This run uses the IHP SG13G2 PDK with a modified .lib file. The gates' delay, capacitance and power values were changed, so the results differ from those of the original IHP SG13G2. The other PDK files (.lef, .gds, wire RC) are unchanged.

===== config.mk =====
export PLATFORM = ihp-sg13g2
export DESIGN_NAME = qsys_serial_responder_flat
export DESIGN_NICKNAME = d
export VERILOG_FILES = /design/src/rtl/qsys_serial_responder_if.sv /design/src/rtl/qsys_serial_responder.sv /design/src/flat_wrapper.sv
export SDC_FILE = /design/constraint.sdc
export NUM_CORES = 1
export LEC_CHECK = 0
export BUFFER_PORTS_ARGS = -buffer_cell sg13g2_buf_2
export CORE_MARGIN = 35
export CORE_UTILIZATION = 45
export DETAILED_ROUTE_END_ITERATION = 16
export LIB_FILES = /design/modified/sg13g2_stdcell_typ_1p20V_25C.lib
export PLACE_DENSITY = 0.77
export SETUP_SLACK_MARGIN = 0.15
export SYNTH_ARGS = -nofsm -noshare
export SYNTH_HDL_FRONTEND = slang
export SYNTH_SLANG_ARGS = --single-unit
export TNS_END_PERCENT = 30

===== constraint.sdc =====
create_clock -name csi_MCLK_clk -period 3 [get_ports csi_MCLK_clk]
set_input_delay 0.45 -clock csi_MCLK_clk [delete_from_list [all_inputs] [get_ports csi_MCLK_clk]]
set_output_delay 0.45 -clock csi_MCLK_clk [all_outputs]
set_load 0.01 [all_outputs]

===== src/rtl/qsys_serial_responder_if.sv =====
// Qsys serial responder bus bundle: host serial link pins plus the local
// register port.
//   slave  modport : responder view (drives sdo/srdy, register strobes, error pulses)
//   master modport : environment view (drives sdi/sle, reg_readdata/reg_ack)
interface qsys_serial_responder_if #(
  parameter int unsigned ADDR_W = 8
);
  logic              sdi;
  logic              sle;
  logic              sdo;
  logic              srdy;
  logic [ADDR_W-1:0] reg_address;
  logic [31:0]       reg_writedata;
  logic              reg_write;
  logic              reg_read;
  logic [31:0]       reg_readdata;
  logic              reg_ack;
  logic              frame_err;
  logic              timeout_err;

  modport slave (
    input  sdi, sle, reg_readdata, reg_ack,
    output sdo, srdy, reg_address, reg_writedata, reg_write, reg_read,
           frame_err, timeout_err
  );

  modport master (
    output sdi, sle, reg_readdata, reg_ack,
    input  sdo, srdy, reg_address, reg_writedata, reg_write, reg_read,
           frame_err, timeout_err
  );
endinterface


===== src/rtl/qsys_serial_responder.sv =====
// Device-end responder for the Qsys serial link.
// Deserialises request frames (R/W, 32-bit address, 32-bit data, MSB first)
// from sdi/sle, performs the access on the local register port, then answers
// with srdy (1 cycle for writes, 32 cycles for reads with sdo carrying the
// read data MSB first).
// Ports:
//   csi_MCLK_clk   : link/system clock
//   rsi_MRST_reset : synchronous active-high reset
//   bus (slave)    : sdi, sle, sdo, srdy, reg_address, reg_writedata,
//                    reg_write, reg_read, reg_readdata, reg_ack,
//                    frame_err, timeout_err
// Build option: define SERIAL_PARITY_EN for a 66-bit frame whose last bit is
// odd parity over the preceding 65 bits.
module qsys_serial_responder #(
  parameter int unsigned ADDR_W   = 8,
  parameter int unsigned TIMEOUT  = 255,
  parameter logic [31:0] ERR_DATA = 32'hDEADBEEF
) (
  input logic                    csi_MCLK_clk,
  input logic                    rsi_MRST_reset,
  qsys_serial_responder_if.slave bus
);

`ifdef SERIAL_PARITY_EN
  localparam int unsigned PB = 1;
`else
  localparam int unsigned PB = 0;
`endif
  localparam int unsigned FRAME_W = 65 + PB;
  localparam int unsigned SR_W    = FRAME_W - 1;
  localparam int unsigned CW      = 7;
  localparam int unsigned TW      = $clog2(TIMEOUT + 1);

  typedef enum logic [2:0] {SYNC, IDLE, SHIFT, EXEC, RESP, DRAIN} state_t;

  state_t            state;
  logic [SR_W-1:0]   sr;
  logic [CW-1:0]     cnt;
  logic [TW-1:0]     tcnt;
  logic [4:0]        bcnt;
  logic [31:0]       rdata;
  logic              is_wr;

  // Fields of the frame completing this cycle: sr holds all earlier bits,
  // sdi carries the final bit.
  logic              f_rw;
  logic [ADDR_W-1:0] f_addr;
  logic [31:0]       f_data;
  assign f_rw   = sr[63+PB];
  assign f_addr = sr[31+PB +: ADDR_W];
`ifdef SERIAL_PARITY_EN
  assign f_data = sr[31:0];
  logic parity_ok;
  assign parity_ok = ^{sr, bus.sdi};
`else
  assign f_data = {sr[30:0], bus.sdi};
`endif

  // Frame receive, local access, and serial response sequencing.
  always_ff @(posedge csi_MCLK_clk) begin
    if (rsi_MRST_reset) begin
      state             <= SYNC;
      sr                <= '0;
      cnt               <= '0;
      tcnt              <= '0;
      bcnt              <= '0;
      rdata             <= '0;
      is_wr             <= 1'b0;
      bus.sdo           <= 1'b0;
      bus.srdy          <= 1'b0;
      bus.reg_address   <= '0;
      bus.reg_writedata <= '0;
      bus.reg_write     <= 1'b0;
      bus.reg_read      <= 1'b0;
      bus.frame_err     <= 1'b0;
      bus.timeout_err   <= 1'b0;
    end else begin
      bus.frame_err   <= 1'b0;
      bus.timeout_err <= 1'b0;
      case (state)
        // Never lock on mid-frame: require a quiet sle first.
        SYNC: if (!bus.sle) state <= IDLE;

        IDLE: begin
          if (bus.sle) begin
            sr    <= {sr[SR_W-2:0], bus.sdi};
            cnt   <= CW'(1);
            state <= SHIFT;
          end
        end

        SHIFT: begin
          if (!bus.sle) begin
            bus.frame_err <= 1'b1;
            state         <= IDLE;
          end else begin
            sr  <= {sr[SR_W-2:0], bus.sdi};
            cnt <= cnt + CW'(1);
            if (cnt == CW'(FRAME_W - 1)) begin
              is_wr             <= f_rw;
              bus.reg_address   <= f_addr;
              bus.reg_writedata <= f_data;
              tcnt              <= '0;
`ifdef SERIAL_PARITY_EN
              if (!parity_ok) begin
                // Bad parity: skip the local access, answer as if timed out.
                bus.frame_err <= 1'b1;
                bus.srdy      <= 1'b1;
                bus.sdo       <= f_rw ? 1'b0 : ERR_DATA[31];
                rdata         <= {ERR_DATA[30:0], 1'b0};
                bcnt          <= '0;
                state         <= RESP;
              end else begin
                bus.reg_write <= f_rw;
                bus.reg_read  <= ~f_rw;
                state         <= EXEC;
              end
`else
              bus.reg_write <= f_rw;
              bus.reg_read  <= ~f_rw;
              state         <= EXEC;
`endif
            end
          end
        end

        EXEC: begin
          if (bus.reg_ack) begin
            bus.reg_write <= 1'b0;
            bus.reg_read  <= 1'b0;
            bus.srdy      <= 1'b1;
            bus.sdo       <= is_wr ? 1'b0 : bus.reg_readdata[31];
            rdata         <= {bus.reg_readdata[30:0], 1'b0};
            bcnt          <= '0;
            state         <= RESP;
          end else if (tcnt == TW'(TIMEOUT - 1)) begin
            bus.reg_write   <= 1'b0;
            bus.reg_read    <= 1'b0;
            bus.timeout_err <= 1'b1;
            bus.srdy        <= 1'b1;
            bus.sdo         <= is_wr ? 1'b0 : ERR_DATA[31];
            rdata           <= {ERR_DATA[30:0], 1'b0};
            bcnt            <= '0;
            state           <= RESP;
          end else begin
            tcnt <= tcnt + TW'(1);
          end
        end

        // rdata holds the not-yet-sent bits left-aligned.
        RESP: begin
          if (is_wr || bcnt == 5'd31) begin
            bus.srdy <= 1'b0;
            bus.sdo  <= 1'b0;
            state    <= DRAIN;
          end else begin
            bcnt    <= bcnt + 5'd1;
            bus.sdo <= rdata[31];
            rdata   <= {rdata[30:0], 1'b0};
          end
        end

        DRAIN: if (!bus.sle) state <= IDLE;

        default: state <= SYNC;
      endcase
    end
  end

endmodule


===== src/flat_wrapper.sv =====
// flat-port wrapper written by rule: the top's interface ports become plain ports
module qsys_serial_responder_flat 
#(
  parameter int unsigned ADDR_W   = 8,
  parameter int unsigned TIMEOUT  = 255,
  parameter logic [31:0] ERR_DATA = 32'hDEADBEEF
)
  (csi_MCLK_clk, rsi_MRST_reset, bus_sdi, bus_sle, bus_reg_readdata, bus_reg_ack, bus_sdo, bus_srdy, bus_reg_address, bus_reg_writedata, bus_reg_write, bus_reg_read, bus_frame_err, bus_timeout_err);
  qsys_serial_responder_if #(.ADDR_W(ADDR_W)) bus_i ();
  input logic csi_MCLK_clk;
  input logic rsi_MRST_reset;
  input wire logic [$bits(bus_i.sdi)-1:0] bus_sdi;
  input wire logic [$bits(bus_i.sle)-1:0] bus_sle;
  input wire logic [$bits(bus_i.reg_readdata)-1:0] bus_reg_readdata;
  input wire logic [$bits(bus_i.reg_ack)-1:0] bus_reg_ack;
  output wire logic [$bits(bus_i.sdo)-1:0] bus_sdo;
  output wire logic [$bits(bus_i.srdy)-1:0] bus_srdy;
  output wire logic [$bits(bus_i.reg_address)-1:0] bus_reg_address;
  output wire logic [$bits(bus_i.reg_writedata)-1:0] bus_reg_writedata;
  output wire logic [$bits(bus_i.reg_write)-1:0] bus_reg_write;
  output wire logic [$bits(bus_i.reg_read)-1:0] bus_reg_read;
  output wire logic [$bits(bus_i.frame_err)-1:0] bus_frame_err;
  output wire logic [$bits(bus_i.timeout_err)-1:0] bus_timeout_err;
  assign bus_i.sdi = bus_sdi;
  assign bus_i.sle = bus_sle;
  assign bus_i.reg_readdata = bus_reg_readdata;
  assign bus_i.reg_ack = bus_reg_ack;
  assign bus_sdo = bus_i.sdo;
  assign bus_srdy = bus_i.srdy;
  assign bus_reg_address = bus_i.reg_address;
  assign bus_reg_writedata = bus_i.reg_writedata;
  assign bus_reg_write = bus_i.reg_write;
  assign bus_reg_read = bus_i.reg_read;
  assign bus_frame_err = bus_i.frame_err;
  assign bus_timeout_err = bus_i.timeout_err;
  qsys_serial_responder #(.ADDR_W(ADDR_W), .TIMEOUT(TIMEOUT), .ERR_DATA(ERR_DATA)) u_core (.csi_MCLK_clk(csi_MCLK_clk), .rsi_MRST_reset(rsi_MRST_reset), .bus(bus_i));
endmodule

===== ihp-sg13g2_excerpts/config.mk =====
# Some lines of ihp-sg13g2/config.mk
# A value set with ?= is a default, which the design's own settings replace.
export DONT_USE_CELLS += \
sg13g2_lgcp_1 \
sg13g2_sighold \
sg13g2_slgcp_1 \
sg13g2_dfrbp_2
export MIN_ROUTING_LAYER    ?= Metal2
export MAX_ROUTING_LAYER    ?= Metal5

===== ihp-sg13g2_excerpts/tech.lef =====
# Some lines of ihp-sg13g2/lef/sg13g2_tech.lef
LAYER Metal1
  TYPE ROUTING ;
  DIRECTION HORIZONTAL ;
  PITCH 0.42 ;
  WIDTH 0.16 ;
END Metal1
LAYER Metal2
  TYPE ROUTING ;
  DIRECTION VERTICAL ;
  PITCH 0.48 ;
  WIDTH 0.20 ;
END Metal2
LAYER Metal3
  TYPE ROUTING ;
  DIRECTION HORIZONTAL ;
  PITCH 0.42 ;
  WIDTH 0.20 ;
END Metal3
LAYER Metal4
  TYPE ROUTING ;
  DIRECTION VERTICAL ;
  PITCH 0.48 ;
  WIDTH 0.20 ;
END Metal4
LAYER Metal5
  TYPE ROUTING ;
  DIRECTION HORIZONTAL ;
  PITCH 0.42 ;
  WIDTH 0.20 ;
END Metal5
# Some lines of ihp-sg13g2/lef/sg13g2_stdcell.lef
SITE CoreSite
  CLASS CORE ;
  SIZE 0.48 BY 3.78 ;
END CoreSite

===== ihp-sg13g2_excerpts/setRC.tcl =====
# Some lines of ihp-sg13g2/setRC.tcl
# Resistance in kohm and capacitance in pF, per um of wire. Final timing uses extracted values instead.
set_layer_rc -layer Metal2 -resistance 2.53519E-03 -capacitance 1.69121E-04
set_layer_rc -layer Metal3 -resistance 1.54329E-03 -capacitance 1.82832E-04
set_layer_rc -layer Metal4 -resistance 6.31424E-04 -capacitance 1.66454E-04
set_layer_rc -layer Metal5 -resistance 6.84051E-04 -capacitance 8.57431E-05
set_wire_rc -signal -resistance 2.07259E-03 -capacitance 1.73072E-04
set_wire_rc -clock -resistance 2.48603E-03 -capacitance 1.44812E-04

===== ihp-sg13g2_excerpts/modified/cells.lib =====
/* Modified .lib (not the original IHP SG13G2 values) */
/* Excerpt of the modified library that the flow read. Cells: for some kinds of gate, the type with
   the most total area after synthesis. Some cells of the worst setup path after synthesis are
   included. Delay tables are given for some arcs of that path, cut to the rows and columns near its
   slews and loads. Where several tables fit an arc's edges, the slowest sets its delay; tables that
   set no delay on this path are left out. The other tables are samples, cut to their first index
   points. Everything else is left out. */
/* /design/modified/sg13g2_stdcell_typ_1p20V_25C.lib (modified) */
library (sg13g2_stdcell_typ_1p20V_25C) {
  delay_model : table_lookup;
  capacitive_load_unit (1,pf);
  leakage_power_unit : "1pW";
  time_unit : "1ns";
  voltage_unit : "1V";
  nom_voltage : 1.2;
  power_lut_template (POWER_7x7ds1) {
    variable_1 : input_transition_time;
    variable_2 : total_output_net_capacitance;
  }
  lu_table_template (TIMING_DELAY_7x7ds1) {
    variable_1 : input_net_transition;
    variable_2 : total_output_net_capacitance;
  }
  power_lut_template (passive_POWER_7x1ds1) {
    variable_1 : input_transition_time;
  }
  cell (sg13g2_a21o_1) {
    area : 12.7008;
    pin (X) {
      direction : "output";
      function : "((A1*A2)+B1)";
      timing () {
        related_pin : "A1";
        timing_sense : positive_unate;
        timing_type : combinational;
        when : "!B1";
        cell_fall (TIMING_DELAY_7x7ds1) {
          index_1 ("0.0186, 0.0966, 0.174");
          index_2 ("0.001, 0.0234");
          values ( \
            "0.0892704, 0.151", \
            "0.118257, 0.180643", \
            "0.137743, 0.201839" \
          );
        }
      }
    }
    pin (A1) {
      direction : "input";
      capacitance : 0.002473;
    }
    pin (A2) {
      direction : "input";
      capacitance : 0.00255468;
    }
    pin (B1) {
      direction : "input";
      capacitance : 0.00239478;
    }
  }
  cell (sg13g2_a21oi_1) {
    area : 9.072;
    cell_leakage_power : 97.3055;
    pin (Y) {
      direction : "output";
      function : "!((A1*A2)+B1)";
      internal_power () {
        related_pin : "B1";
        rise_power (POWER_7x7ds1) {
          index_1 ("0.0186, 0.0966, 0.174");
          index_2 ("0.001, 0.0234");
          values ( \
            "0.00275597, 0.00330585", \
            "0.00268293, 0.00300001", \
            "0.00287217, 0.00290594" \
          );
        }
      }
    }
    pin (A1) {
      direction : "input";
      capacitance : 0.00274267;
    }
    pin (A2) {
      direction : "input";
      capacitance : 0.00277504;
    }
    pin (B1) {
      direction : "input";
      capacitance : 0.00261924;
    }
  }
  cell (sg13g2_a221oi_1) {
    area : 14.5152;
    pin (Y) {
      direction : "output";
      function : "!((A1*A2)+(B1*B2)+C1)";
      timing () {
        related_pin : "B2";
        timing_sense : negative_unate;
        timing_type : combinational;
        when : "(A1 * !A2 * B1 * !C1)";
        cell_rise (TIMING_DELAY_7x7ds1) {
          index_1 ("0.0186, 0.0966");
          index_2 ("0.001, 0.0234, 0.039");
          values ( \
            "0.104116, 0.297693, 0.430828", \
            "0.132179, 0.327462, 0.460921" \
          );
        }
      }
    }
    pin (A1) {
      direction : "input";
      capacitance : 0.00269956;
    }
    pin (A2) {
      direction : "input";
      capacitance : 0.00273225;
    }
    pin (B1) {
      direction : "input";
      capacitance : 0.00266132;
    }
    pin (B2) {
      direction : "input";
      capacitance : 0.00274874;
    }
    pin (C1) {
      direction : "input";
      capacitance : 0.00259887;
    }
  }
  cell (sg13g2_and3_1) {
    area : 12.7008;
    cell_leakage_power : 195.06;
    pin (X) {
      direction : "output";
      function : "(A*B*C)";
      timing () {
        related_pin : "A";
        timing_sense : positive_unate;
        timing_type : combinational;
        cell_rise (TIMING_DELAY_7x7ds1) {
          index_1 ("0.0186, 0.0966, 0.174");
          index_2 ("0.001, 0.0234");
          values ( \
            "0.0818094, 0.150612", \
            "0.110747, 0.180014", \
            "0.131813, 0.202477" \
          );
        }
      }
    }
    pin (A) {
      direction : "input";
      capacitance : 0.00286536;
    }
    pin (B) {
      direction : "input";
      capacitance : 0.00284128;
    }
    pin (C) {
      direction : "input";
      capacitance : 0.0028504;
    }
  }
  cell (sg13g2_buf_1) {
    area : 7.2576;
    cell_leakage_power : 103.698;
    pin (X) {
      direction : "output";
      function : "A";
      timing () {
        related_pin : "A";
        timing_sense : positive_unate;
        timing_type : combinational;
        cell_rise (TIMING_DELAY_7x7ds1) {
          index_1 ("0.0186, 0.0966");
          index_2 ("0.0234, 0.039, 0.0648");
          values ( \
            "0.132612, 0.182725, 0.265442", \
            "0.171612, 0.221806, 0.304393" \
          );
        }
      }
    }
    pin (A) {
      direction : "input";
      capacitance : 0.00230866;
    }
  }
  cell (sg13g2_buf_16) {
    area : 45.36;
    pin (X) {
      direction : "output";
      function : "A";
      timing () {
        related_pin : "A";
        timing_sense : positive_unate;
        timing_type : combinational;
        cell_fall (TIMING_DELAY_7x7ds1) {
          index_1 ("0.0186, 0.0966");
          index_2 ("0.001, 0.3744, 0.624");
          values ( \
            "0.0725913, 0.148994, 0.190109", \
            "0.115181, 0.193071, 0.234085" \
          );
        }
      }
    }
    pin (A) {
      direction : "input";
      capacitance : 0.0173909;
    }
  }
  cell (sg13g2_buf_8) {
    area : 23.5872;
    pin (X) {
      direction : "output";
      function : "A";
      timing () {
        related_pin : "A";
        timing_sense : positive_unate;
        timing_type : combinational;
        cell_fall (TIMING_DELAY_7x7ds1) {
          index_1 ("0.0186, 0.0966");
          index_2 ("0.001, 0.1872");
          values ( \
            "0.0724969, 0.147872", \
            "0.115228, 0.191994" \
          );
        }
      }
    }
    pin (A) {
      direction : "input";
      capacitance : 0.0087371;
    }
  }
  cell (sg13g2_dfrbpq_1) {
    area : 48.9888;
    cell_leakage_power : 505.411;
    pin (Q) {
      direction : "output";
      function : "IQ";
      timing () {
        related_pin : "CLK";
        timing_sense : non_unate;
        timing_type : rising_edge;
        cell_rise (TIMING_DELAY_7x7ds1) {
          index_1 ("0.0186, 0.0966, 0.174");
          index_2 ("0.001, 0.0234, 0.039");
          values ( \
            "0.198516, 0.281376, 0.336387", \
            "0.246231, 0.329822, 0.38498", \
            "0.278831, 0.362268, 0.417412" \
          );
        }
      }
    }
    pin (CLK) {
      direction : "input";
      capacitance : 0.00290816;
      internal_power () {
        rise_power (passive_POWER_7x1ds1) {
          index_1 ("0.0186, 0.0966, 0.174");
          values ( \
            "0.0125934, 0.012153, 0.0121831" \
          );
        }
      }
    }
    pin (D) {
      direction : "input";
      capacitance : 0.0014906;
    }
    pin (RESET_B) {
      direction : "input";
      capacitance : 0.00534099;
    }
    ff (IQ,IQN) {
      clear : "RESET_B'";
      clocked_on : "CLK";
      next_state : "D";
    }
  }
  cell (sg13g2_inv_1) {
    area : 5.4432;
    cell_leakage_power : 52.9227;
    pin (Y) {
      direction : "output";
      function : "!(A)";
      timing () {
        related_pin : "A";
        timing_sense : negative_unate;
        timing_type : combinational;
        cell_fall (TIMING_DELAY_7x7ds1) {
          index_1 ("0.0966, 0.174");
          index_2 ("0.001, 0.0234");
          values ( \
            "0.040081, 0.119028", \
            "0.0509109, 0.153414" \
          );
        }
      }
    }
    pin (A) {
      direction : "input";
      capacitance : 0.00324022;
    }
  }
  cell (sg13g2_mux2_1) {
    area : 18.144;
    cell_leakage_power : 221.705;
    pin (X) {
      direction : "output";
      function : "(!S*A0)+(S*A1)";
      timing () {
        related_pin : "A0";
        timing_sense : positive_unate;
        timing_type : combinational;
        cell_rise (TIMING_DELAY_7x7ds1) {
          index_1 ("0.0186, 0.0966, 0.174");
          index_2 ("0.001, 0.0234");
          values ( \
            "0.0738744, 0.139909", \
            "0.107082, 0.173428", \
            "0.12968, 0.196861" \
          );
        }
      }
    }
    pin (A0) {
      direction : "input";
      capacitance : 0.00283616;
    }
    pin (A1) {
      direction : "input";
      capacitance : 0.0029423;
    }
    pin (S) {
      direction : "input";
      capacitance : 0.00515132;
    }
  }
  cell (sg13g2_nand2_1) {
    area : 7.2576;
    cell_leakage_power : 79.6207;
    pin (Y) {
      direction : "output";
      function : "!(A*B)";
      timing () {
        related_pin : "A";
        timing_sense : negative_unate;
        timing_type : combinational;
        cell_rise (TIMING_DELAY_7x7ds1) {
          index_1 ("0.0186, 0.0966, 0.174");
          index_2 ("0.001, 0.0234");
          values ( \
            "0.027716, 0.10597", \
            "0.0533208, 0.158006", \
            "0.0660987, 0.199236" \
          );
        }
      }
      internal_power () {
        related_pin : "B";
        rise_power (POWER_7x7ds1) {
          index_1 ("0.0186, 0.0966, 0.174");
          index_2 ("0.001, 0.0234, 0.039");
          values ( \
            "0.00159206, 0.00171248, 0.00169234", \
            "0.00146756, 0.00160138, 0.00160562", \
            "0.00156251, 0.00155105, 0.00158133" \
          );
        }
      }
    }
    pin (A) {
      direction : "input";
      capacitance : 0.00227988;
    }
    pin (B) {
      direction : "input";
      capacitance : 0.00235271;
    }
  }
  cell (sg13g2_nor3_1) {
    area : 9.072;
    cell_leakage_power : 82.7232;
    pin (Y) {
      direction : "output";
      function : "!(A+B+C)";
      timing () {
        related_pin : "C";
        timing_sense : negative_unate;
        timing_type : combinational;
        cell_fall (TIMING_DELAY_7x7ds1) {
          index_1 ("0.0186, 0.0966, 0.174");
          index_2 ("0.001, 0.0234, 0.039");
          values ( \
            "0.0188526, 0.0579125, 0.0841445", \
            "0.0374645, 0.09436, 0.122985", \
            "0.0472501, 0.121492, 0.155111" \
          );
        }
      }
    }
    pin (A) {
      direction : "input";
      capacitance : 0.00283032;
    }
    pin (B) {
      direction : "input";
      capacitance : 0.00284092;
    }
    pin (C) {
      direction : "input";
      capacitance : 0.00272483;
    }
  }
  cell (sg13g2_o21ai_1) {
    area : 9.072;
    cell_leakage_power : 130.439;
    pin (Y) {
      direction : "output";
      function : "!((A1+A2)*B1)";
      timing () {
        related_pin : "A1";
        timing_sense : negative_unate;
        timing_type : combinational;
        cell_rise (TIMING_DELAY_7x7ds1) {
          index_1 ("0.0186, 0.0966, 0.174");
          index_2 ("0.001, 0.0234, 0.039");
          values ( \
            "0.0528048, 0.176665, 0.261477", \
            "0.0753252, 0.202265, 0.287301", \
            "0.0899684, 0.224174, 0.309521" \
          );
        }
      }
    }
    pin (A1) {
      direction : "input";
      capacitance : 0.00269724;
    }
    pin (A2) {
      direction : "input";
      capacitance : 0.00267248;
    }
    pin (B1) {
      direction : "input";
      capacitance : 0.0025677;
    }
  }
  cell (sg13g2_or2_1) {
    area : 9.072;
    cell_leakage_power : 72.3838;
    pin (X) {
      direction : "output";
      function : "(A+B)";
      timing () {
        related_pin : "A";
        timing_sense : positive_unate;
        timing_type : combinational;
        cell_rise (TIMING_DELAY_7x7ds1) {
          index_1 ("0.0186, 0.0966, 0.174");
          index_2 ("0.001, 0.0234, 0.039");
          values ( \
            "0.0620034, 0.134575, 0.182351", \
            "0.102883, 0.176031, 0.223865", \
            "0.129247, 0.20335, 0.25114" \
          );
        }
      }
    }
    pin (A) {
      direction : "input";
      capacitance : 0.00229594;
    }
    pin (B) {
      direction : "input";
      capacitance : 0.00213632;
    }
  }
  cell (sg13g2_tiehi) {
    area : 7.2576;
    cell_leakage_power : 44.1302;
    pin (L_HI) {
      direction : "output";
      function : "1";
    }
  }
  cell (sg13g2_xnor2_1) {
    area : 14.5152;
    cell_leakage_power : 225.93;
    pin (Y) {
      direction : "output";
      function : "!(A^B)";
      timing () {
        related_pin : "A";
        timing_sense : non_unate;
        timing_type : combinational;
        cell_rise (TIMING_DELAY_7x7ds1) {
          index_1 ("0.0186, 0.0966, 0.174");
          index_2 ("0.001, 0.0234, 0.039");
          values ( \
            "0.0723468, 0.247932, 0.367542", \
            "0.108977, 0.290715, 0.410809", \
            "0.131733, 0.327668, 0.448799" \
          );
        }
      }
    }
    pin (A) {
      direction : "input";
      capacitance : 0.00505961;
    }
    pin (B) {
      direction : "input";
      capacitance : 0.00457948;
    }
  }
}

(results with the modified .lib)
After elaboration in Yosys (flattened, before gate mapping)
Cells that the tools add are included.

storage, ports and cells
  flip-flop bits (word level) = 166
  latch bits = 0
  RAM bits = 0
  bits in read-only memories = 0
  output and inout port bits = 46
  logic and storage cells = 101
  memories = 0

operators by class
  add/sub/neg operators = 3
  multiply operators = 0
  divide/modulo/power cells = 0
  magnitude comparators = 0
  eq/ne operators = 18
  shifts and indexed selects = 0
  muxes and demuxes = 44
  bitwise logic cells = 3
  reductions and logical operators = 18

operators with widths
  kind                                                    count
  two-way mux 32 bit                                      3
  case mux 32 bit (2 select lines)                        1
  two-way mux 8 bit                                       4
  two-way mux 3 bit                                       7
  two-way mux 1 bit                                       16
  case mux 8 bit (2 select lines)                         1
  two-way mux 5 bit                                       3
  case mux 3 bit (5 select lines)                         1
  two-way mux 7 bit                                       2
  case mux 7 bit (2 select lines)                         1
  inequality test 2 bit (second input constant)           6
  AND reduction 3 bit                                     4
  case mux 5 bit (2 select lines)                         1
  AND reduction 5 bit                                     2
  adder 8 x 1 -> 8 bit (second input constant)            1
  equality test 8 bit (second input constant)             1
  case mux 1 bit (2 select lines)                         4
  adder 7 x 1 -> 7 bit (second input constant)            1
  equality test 7 bit (second input constant)             1
  equality test 3 x 2 -> 1 bit (second input constant)    2
  equality test 3 bit (second input constant)             2
  inequality test 3 x 2 -> 1 bit (second input constant)  2
  nonzero test 2 bit                                      3
  OR reduction 2 bit                                      3
  10 further kinds                                        14

Longest topological paths before layout
  depth after elaboration = 4
  depth in mapped cells = 9
  depth with buffers taken out = 5

Worst setup path before layout
No wires, ideal clock.

  kind = input to register
  from = input bus_reg_ack
  to = register u_core.rdata[14]
  setup time = 156 ps
  arrival = 1,165 ps
  required time = 2,844 ps
  path slack = 1,679 ps
  stages on the path = 7
  path through = buf_1 inv_1 a21o_1 buf_8 buf_16 a221oi_1 nor3_1

between the ends
  cells in the longest elaborated chain, start to end = 2

ends and longest elaborated chain
  item                                                                               RTL line                      text
  from (decl)                                                                        flat_wrapper.sv:15            input wire logic [$bits(bus_i.reg_ack)-1:0] bus_reg_ack;
  inequality test 3 x 2 -> 1 bit (no line) or two-way mux 32 bit (tied branches)     -
  AND reduction 3 bit (no line) or case mux 32 bit (2 select lines) (tied branches)  -
  to (signal assigned)                                                               qsys_serial_responder.sv:133  rdata <= {bus.reg_readdata[30:0], 1'b0};
  to (signal assigned)                                                               qsys_serial_responder.sv:142  rdata <= {ERR_DATA[30:0], 1'b0};
  to (signal assigned)                                                               qsys_serial_responder.sv:159  rdata <= {rdata[30:0], 1'b0};
  to (decl)                                                                          qsys_serial_responder.sv:41   logic [31:0] rdata;

Parallel ways exist; a longest one is shown, timed or not.
A chain may end at the register's enable or synchronous reset.

Worst setup path in the final report
  from = register u_core.state[0]
  to = register u_core.rdata[26]

between the ends
  cells in the longest elaborated chain, start to end = 3

ends and longest elaborated chain
  item                                                                    RTL line                     text
  from (decl)                                                             qsys_serial_responder.sv:36  state_t state;
  from (signal assigned)                                                  qsys_serial_responder.sv:62  state <= SYNC;
  from (signal assigned)                                                  qsys_serial_responder.sv:82  SYNC: if (!bus.sle) state <= IDLE;
  from (signal assigned)                                                  qsys_serial_responder.sv:88  state <= SHIFT;
  equality test 3 x 2 -> 1 bit or equality test 3 bit (tied branches)     qsys_serial_responder.sv:80  case (state)
  inequality test 3 x 2 -> 1 bit (no line), or another cell as far along  -
  AND reduction 3 bit (no line)                                           -

Parallel ways exist; a longest one is shown, timed or not.

Use of the excerpt's cells after synthesis
instances and area
  cell type                      count  area (um^2)
  dfrbpq_1                       165    8,083.2
  nand2_1                        222    1,611.2
  a21oi_1                        140    1,270.1
  nor3_1                         73     662.3
  a221oi_1                       32     464.5
  buf_1                          37     268.5
  inv_1                          29     157.9
  and3_1                         11     139.7
  buf_16                         2      90.7
  o21ai_1                        9      81.6
  xnor2_1                        5      72.6
  buf_8                          3      70.8
  a21o_1                         3      38.1
  or2_1                          3      27.2
  mux2_1                         1      18.1
  tiehi                          1      7.3
  types not in the excerpt (19)  113    1,173.5
  total                          849    14,237.2

Cell delays on the worst setup path before layout
No wires, ideal clock.

start of the path
  kind = input to register
  arrival at the input port = 0.4500 ns

arcs
  cell type  timing arc  edges         input slew (ns)  fanout  load (pF)  cell delay (ns)  output arrival (ns)
  buf_1      A to X      rise to rise  0.0000           9       0.0267     0.1339           0.5839
  inv_1      A to Y      rise to fall  0.1344           3       0.0107     0.0846           0.6685
  a21o_1     A1 to X     fall to fall  0.0606           2       0.0112     0.1332           0.8017
  buf_8      A to X      fall to fall  0.0498           10      0.0540     0.1112           0.9129
  buf_16     A to X      fall to fall  0.0419           10      0.0269     0.0906           1.0035
  a221oi_1   B2 to Y     fall to rise  0.0251           1       0.0028     0.1220           1.1255
  nor3_1     C to Y      rise to fall  0.1022           1       0.0015     0.0395           1.1650

end of the path
  arrival = 1.1650 ns
  required time = 2.8437 ns
  path slack = 1.6787 ns

(results with the modified .lib)
==> results.json <==
{
  "nFillCells": 1630,
  "place_hpwl_mm": 19.72,
  "path_clk_slew_ps": 30,
  "finalSetupViolCount": 0,
  "cp.required_ps": 3290,
  "clk_latency_ps": 440,
  "switching_share_pct": 16.42,
  "switchingPower_uw": 956.0,
  "drv_slew": 0,
  "routed_wl_mm": 25.87,
  "crit_arrival_ps": 2240,
  "grt.busiest_layer": "Metal2",
  "grt_util_metal2_pct": 14.56,
  "fin_util_pct": 56.87,
  "power.share.clock_pct": 35.1,
  "relSlewSlack_pct": 88.73,
  "cp-start-kind": "flop",
  "drive_above_1_share_pct": 11.93,
  "synthTopCellsByArea": "dfrbpq_1 (57%), nand2_1 (11%), a21oi_1 (8.9%)",
  "tightestPinTransition_ps": 282.7,
  "drv_fanout": 1,
  "ys.flop_type": "dfrbpq_1",
  "cts.sinks": 165,
  "drc": 0,
  "place_congestion": 0.4991,
  "cts_hold_buf": 0,
  "ys_ff_latch": 165,
  "yosysSeqAreaShare_pct": 56.77,
  "core_area_sq_um": 30880,
  "ff2ff_setup_slack_ps": 1060,
  "ant_nets": 0,
  "slowest_stage": "nand3b_1",
  "grt_antenna_before_repair": 0,
  "p_int_uw": 4865,
  "crit_top_cell": "buf_1",
  "synth_top_cell_area_share_pct": 56.77,
  "vias": 6456,
  "crit_path_cell_trace": "buf_1 > nand3b_1 > a21o_1 > buf_1 > buf_1 > buf_1 > a221oi_1 > nor3_1",
  "first_pass_iters": 4,
  "nets": 1199,
  "r2r-end": "u_core.rdata[26]",
  "worstPathMaxFanout": 8,
  "yosys_warnings": 1,
  "maxCapViolCount": 0,
  "clock-skew-final_ps": 11.94,
  "numCtsBuffers": 49,
  "fp.dieArea_sq_um": 61440,
  "hold_viol": 0,
  "cts_root_buf": "buf_8",
  "grt_usage_pct": 5.565,
  "die_w_microns": 247.9,
  "p_comb_share_pct": 5.1,
  "initial_utilization_pct": 46.10,
  "pwr-share-seq_pct": 59.9,
  "period_minus_slack_ps": 1945,
  "first_global_vias": 6534,
  "ir_worst_vdd_mv": 13.15,
  "path_buf_inv": 4,
  "drt-initial-drc-count": 447,
  "fin_tns_setup_ps": 0,
  "postSynthCellCount": 849,
  "rsz0062_at_grt": "false",
  "port_buffers": 82,
  "io_pins": 83,
  "power_density_nw_per_um2": 331.5,
  "crit_path_max_incr_delay_ps": 310,
  "violations": "max-fanout violations",
  "yosysUniqueCellTypes": 35,
  "n_antenna_cell": 0,
  "syn-cell-area_sq_um": 14240,
  "worstSetupPathType": "flop to flop",
  "grt_max_degree": 17,
  "use_metal3_pct": 8.276,
  "post-route-period-util_pct": 64.83,
  "avgSynthCellArea_sq_um": 16.77,
  "hold_path_class": "primary input to flop",
  "critPathTopFamily": "buffers and inverters",
  "htree_num_levels": 5,
  "hold_depth": 2,
  "vias_per_cell": 5.542,
  "area_growth_pct": 23.35,
  "reg2regPathDepth": 8,
  "cts_tree": "done",
  "avgRoutedWirePerCell_microns": 22.21,
  "cellLeakagePower_uw": 0.7465,
  "fp-row-count": 46,
  "max_freq_ghz": 0.5142,
  "worstHoldStart": "bus_sle",
  "cts.path.max_buffers": 3,
  "grt_pass1_wl_mm": 41.32,
  "cts_resized": 0,
  "metal4_usage_pct": 0.06938,
  "rr_startpoint": "u_core.state[0]",
  "crit_path_end_kind": "flop",
  "postCtsSetupRepairBufs": 0,
  "grt-ovfl-total": 0,
  "status": "complete, but fails checks",
  "holdPathEnd": "u_core.bus.frame_err",
  "yosysTopAreaCell": "dfrbpq_1",
  "taps": 0,
  "die_height_microns": 247.9
}
==> per-stage QoR <==
step                setup slack (ps)  std cells  hold slack, ps  area [sq um]  total power (uW)
finish                          1055       1165           197.0         17560              5821
global route                   874.8       1165           177.6         17560              5987
CTS                             1071       1165           176.4         17560              5844
detailed placement              1075       1111           321.6         16030              3805
global placement                1096       1111           319.9         16030              3802
floorplan                       1679       1013           308.2         15430              3739
==> synth_stat cells (2+ instances only) <==
cell / instances
a21o_1: 3
a21oi_1: 140
a221oi_1: 32
a22oi_1: 10
and2_1: 7
and3_1: 11
and4_1: 2
buf_1: 37
buf_16: 2
buf_2: 23
buf_4: 13
buf_8: 3
dfrbpq_1: 165
inv_1: 29
nand2_1: 222
nand2b_1: 3
nand3_1: 15
nand4_1: 2
nor2_1: 16
nor2b_1: 8
nor3_1: 73
nor3_2: 2
nor4_1: 2
o21ai_1: 9
or2_1: 3
xnor2_1: 5
xor2_1: 4
==> flip-flops by register name, indices dropped and copies added (netlist names), 3 cells and up <==
register,count
u_core.sr,64
u_core.bus.reg_writedata,32
u_core.rdata,31
u_core.bus.reg_address,8
u_core.tcnt,8
u_core.cnt,7
u_core.bcnt,5
u_core.state,3
==> routing by layer <==
metal / vias up / part of all wire [%] / routed length (microns)
Metal3: 122 / 41 / 10680
Metal5: - / 0 / 0
Metal2: 2844 / 56 / 14560
Metal1: 3490 / - / -
Metal4: 0 / 2.5 / 641
==> worst max-delay path by stage <==
stage                    start                      endpoint  cells past startpoint
2_1_floorplan      bus_reg_ack              u_core.rdata[14]                      7
3_3_place_gp           bus_sle  u_core.bus.reg_writedata[17]                      8
3_5_place_dp           bus_sle  u_core.bus.reg_writedata[14]                      8
4_1_cts        u_core.state[0]              u_core.rdata[26]                      8
5_1_grt        u_core.state[0]              u_core.rdata[25]                      8
6_report       u_core.state[0]              u_core.rdata[26]                      8
==> power by group through the flow <==
stage          clock (uW)  combinational [uW]  sequential (uW)
2_1_floorplan           0                 231             3510
3_3_place_gp            0                 285             3520
3_5_place_dp            0                 287             3520
4_1_cts              2070                 290             3480
5_1_grt              2170                 333             3490
6_report             2040                 295             3480
==> final cells by class <==
cell class / instances / area, sq um / share of cell area [%]
Sequential cell: 165 / 8083 / 46.03
Tie cell: 165 / 1198 / 6.819
Timing Repair Buffer: 176 / 1430 / 8.141
Multi-Input combinational cell: 576 / 5162 / 29.39
Clock inverter: 5 / 27.22 / 0.1550
Inverter: 29 / 157.9 / 0.8989
Clock buffer: 49 / 1504 / 8.565
==> layout by cell type (no fill, tap or decap), types with 2 or more instances in the layout <==
master	instances
nor2b_1	8
buf_8	33
and4_1	2
buf_2	84
nor3_2	2
xnor2_1	5
or2_1	3
nand2b_1	3
a22oi_1	10
nor4_1	2
o21ai_1	9
and3_1	11
buf_16	16
nor2_1	16
tiehi	165
xor2_1	4
nand2_1	222
a21o_1	3
nand3_1	15
a221oi_1	32
buf_1	92
nand4_1	2
dfrbpq_1	165
and2_1	7
a21oi_1	140
inv_1	34
nor3_1	73
==> kinds of logic after synthesis <==
logic type | Yosys count | synth area share, %
buffers and inverters | 107 | 6.920
muxes | 1 | 0.1274
other | 1 | 0.05098
AOI/OAI and AO/OA | 195 | 13.89
xor gates and xnor gates | 9 | 0.9176
and+or+nand+nor | 371 | 21.32
DFF | 165 | 56.77
(Power assumes the default switching activity.)
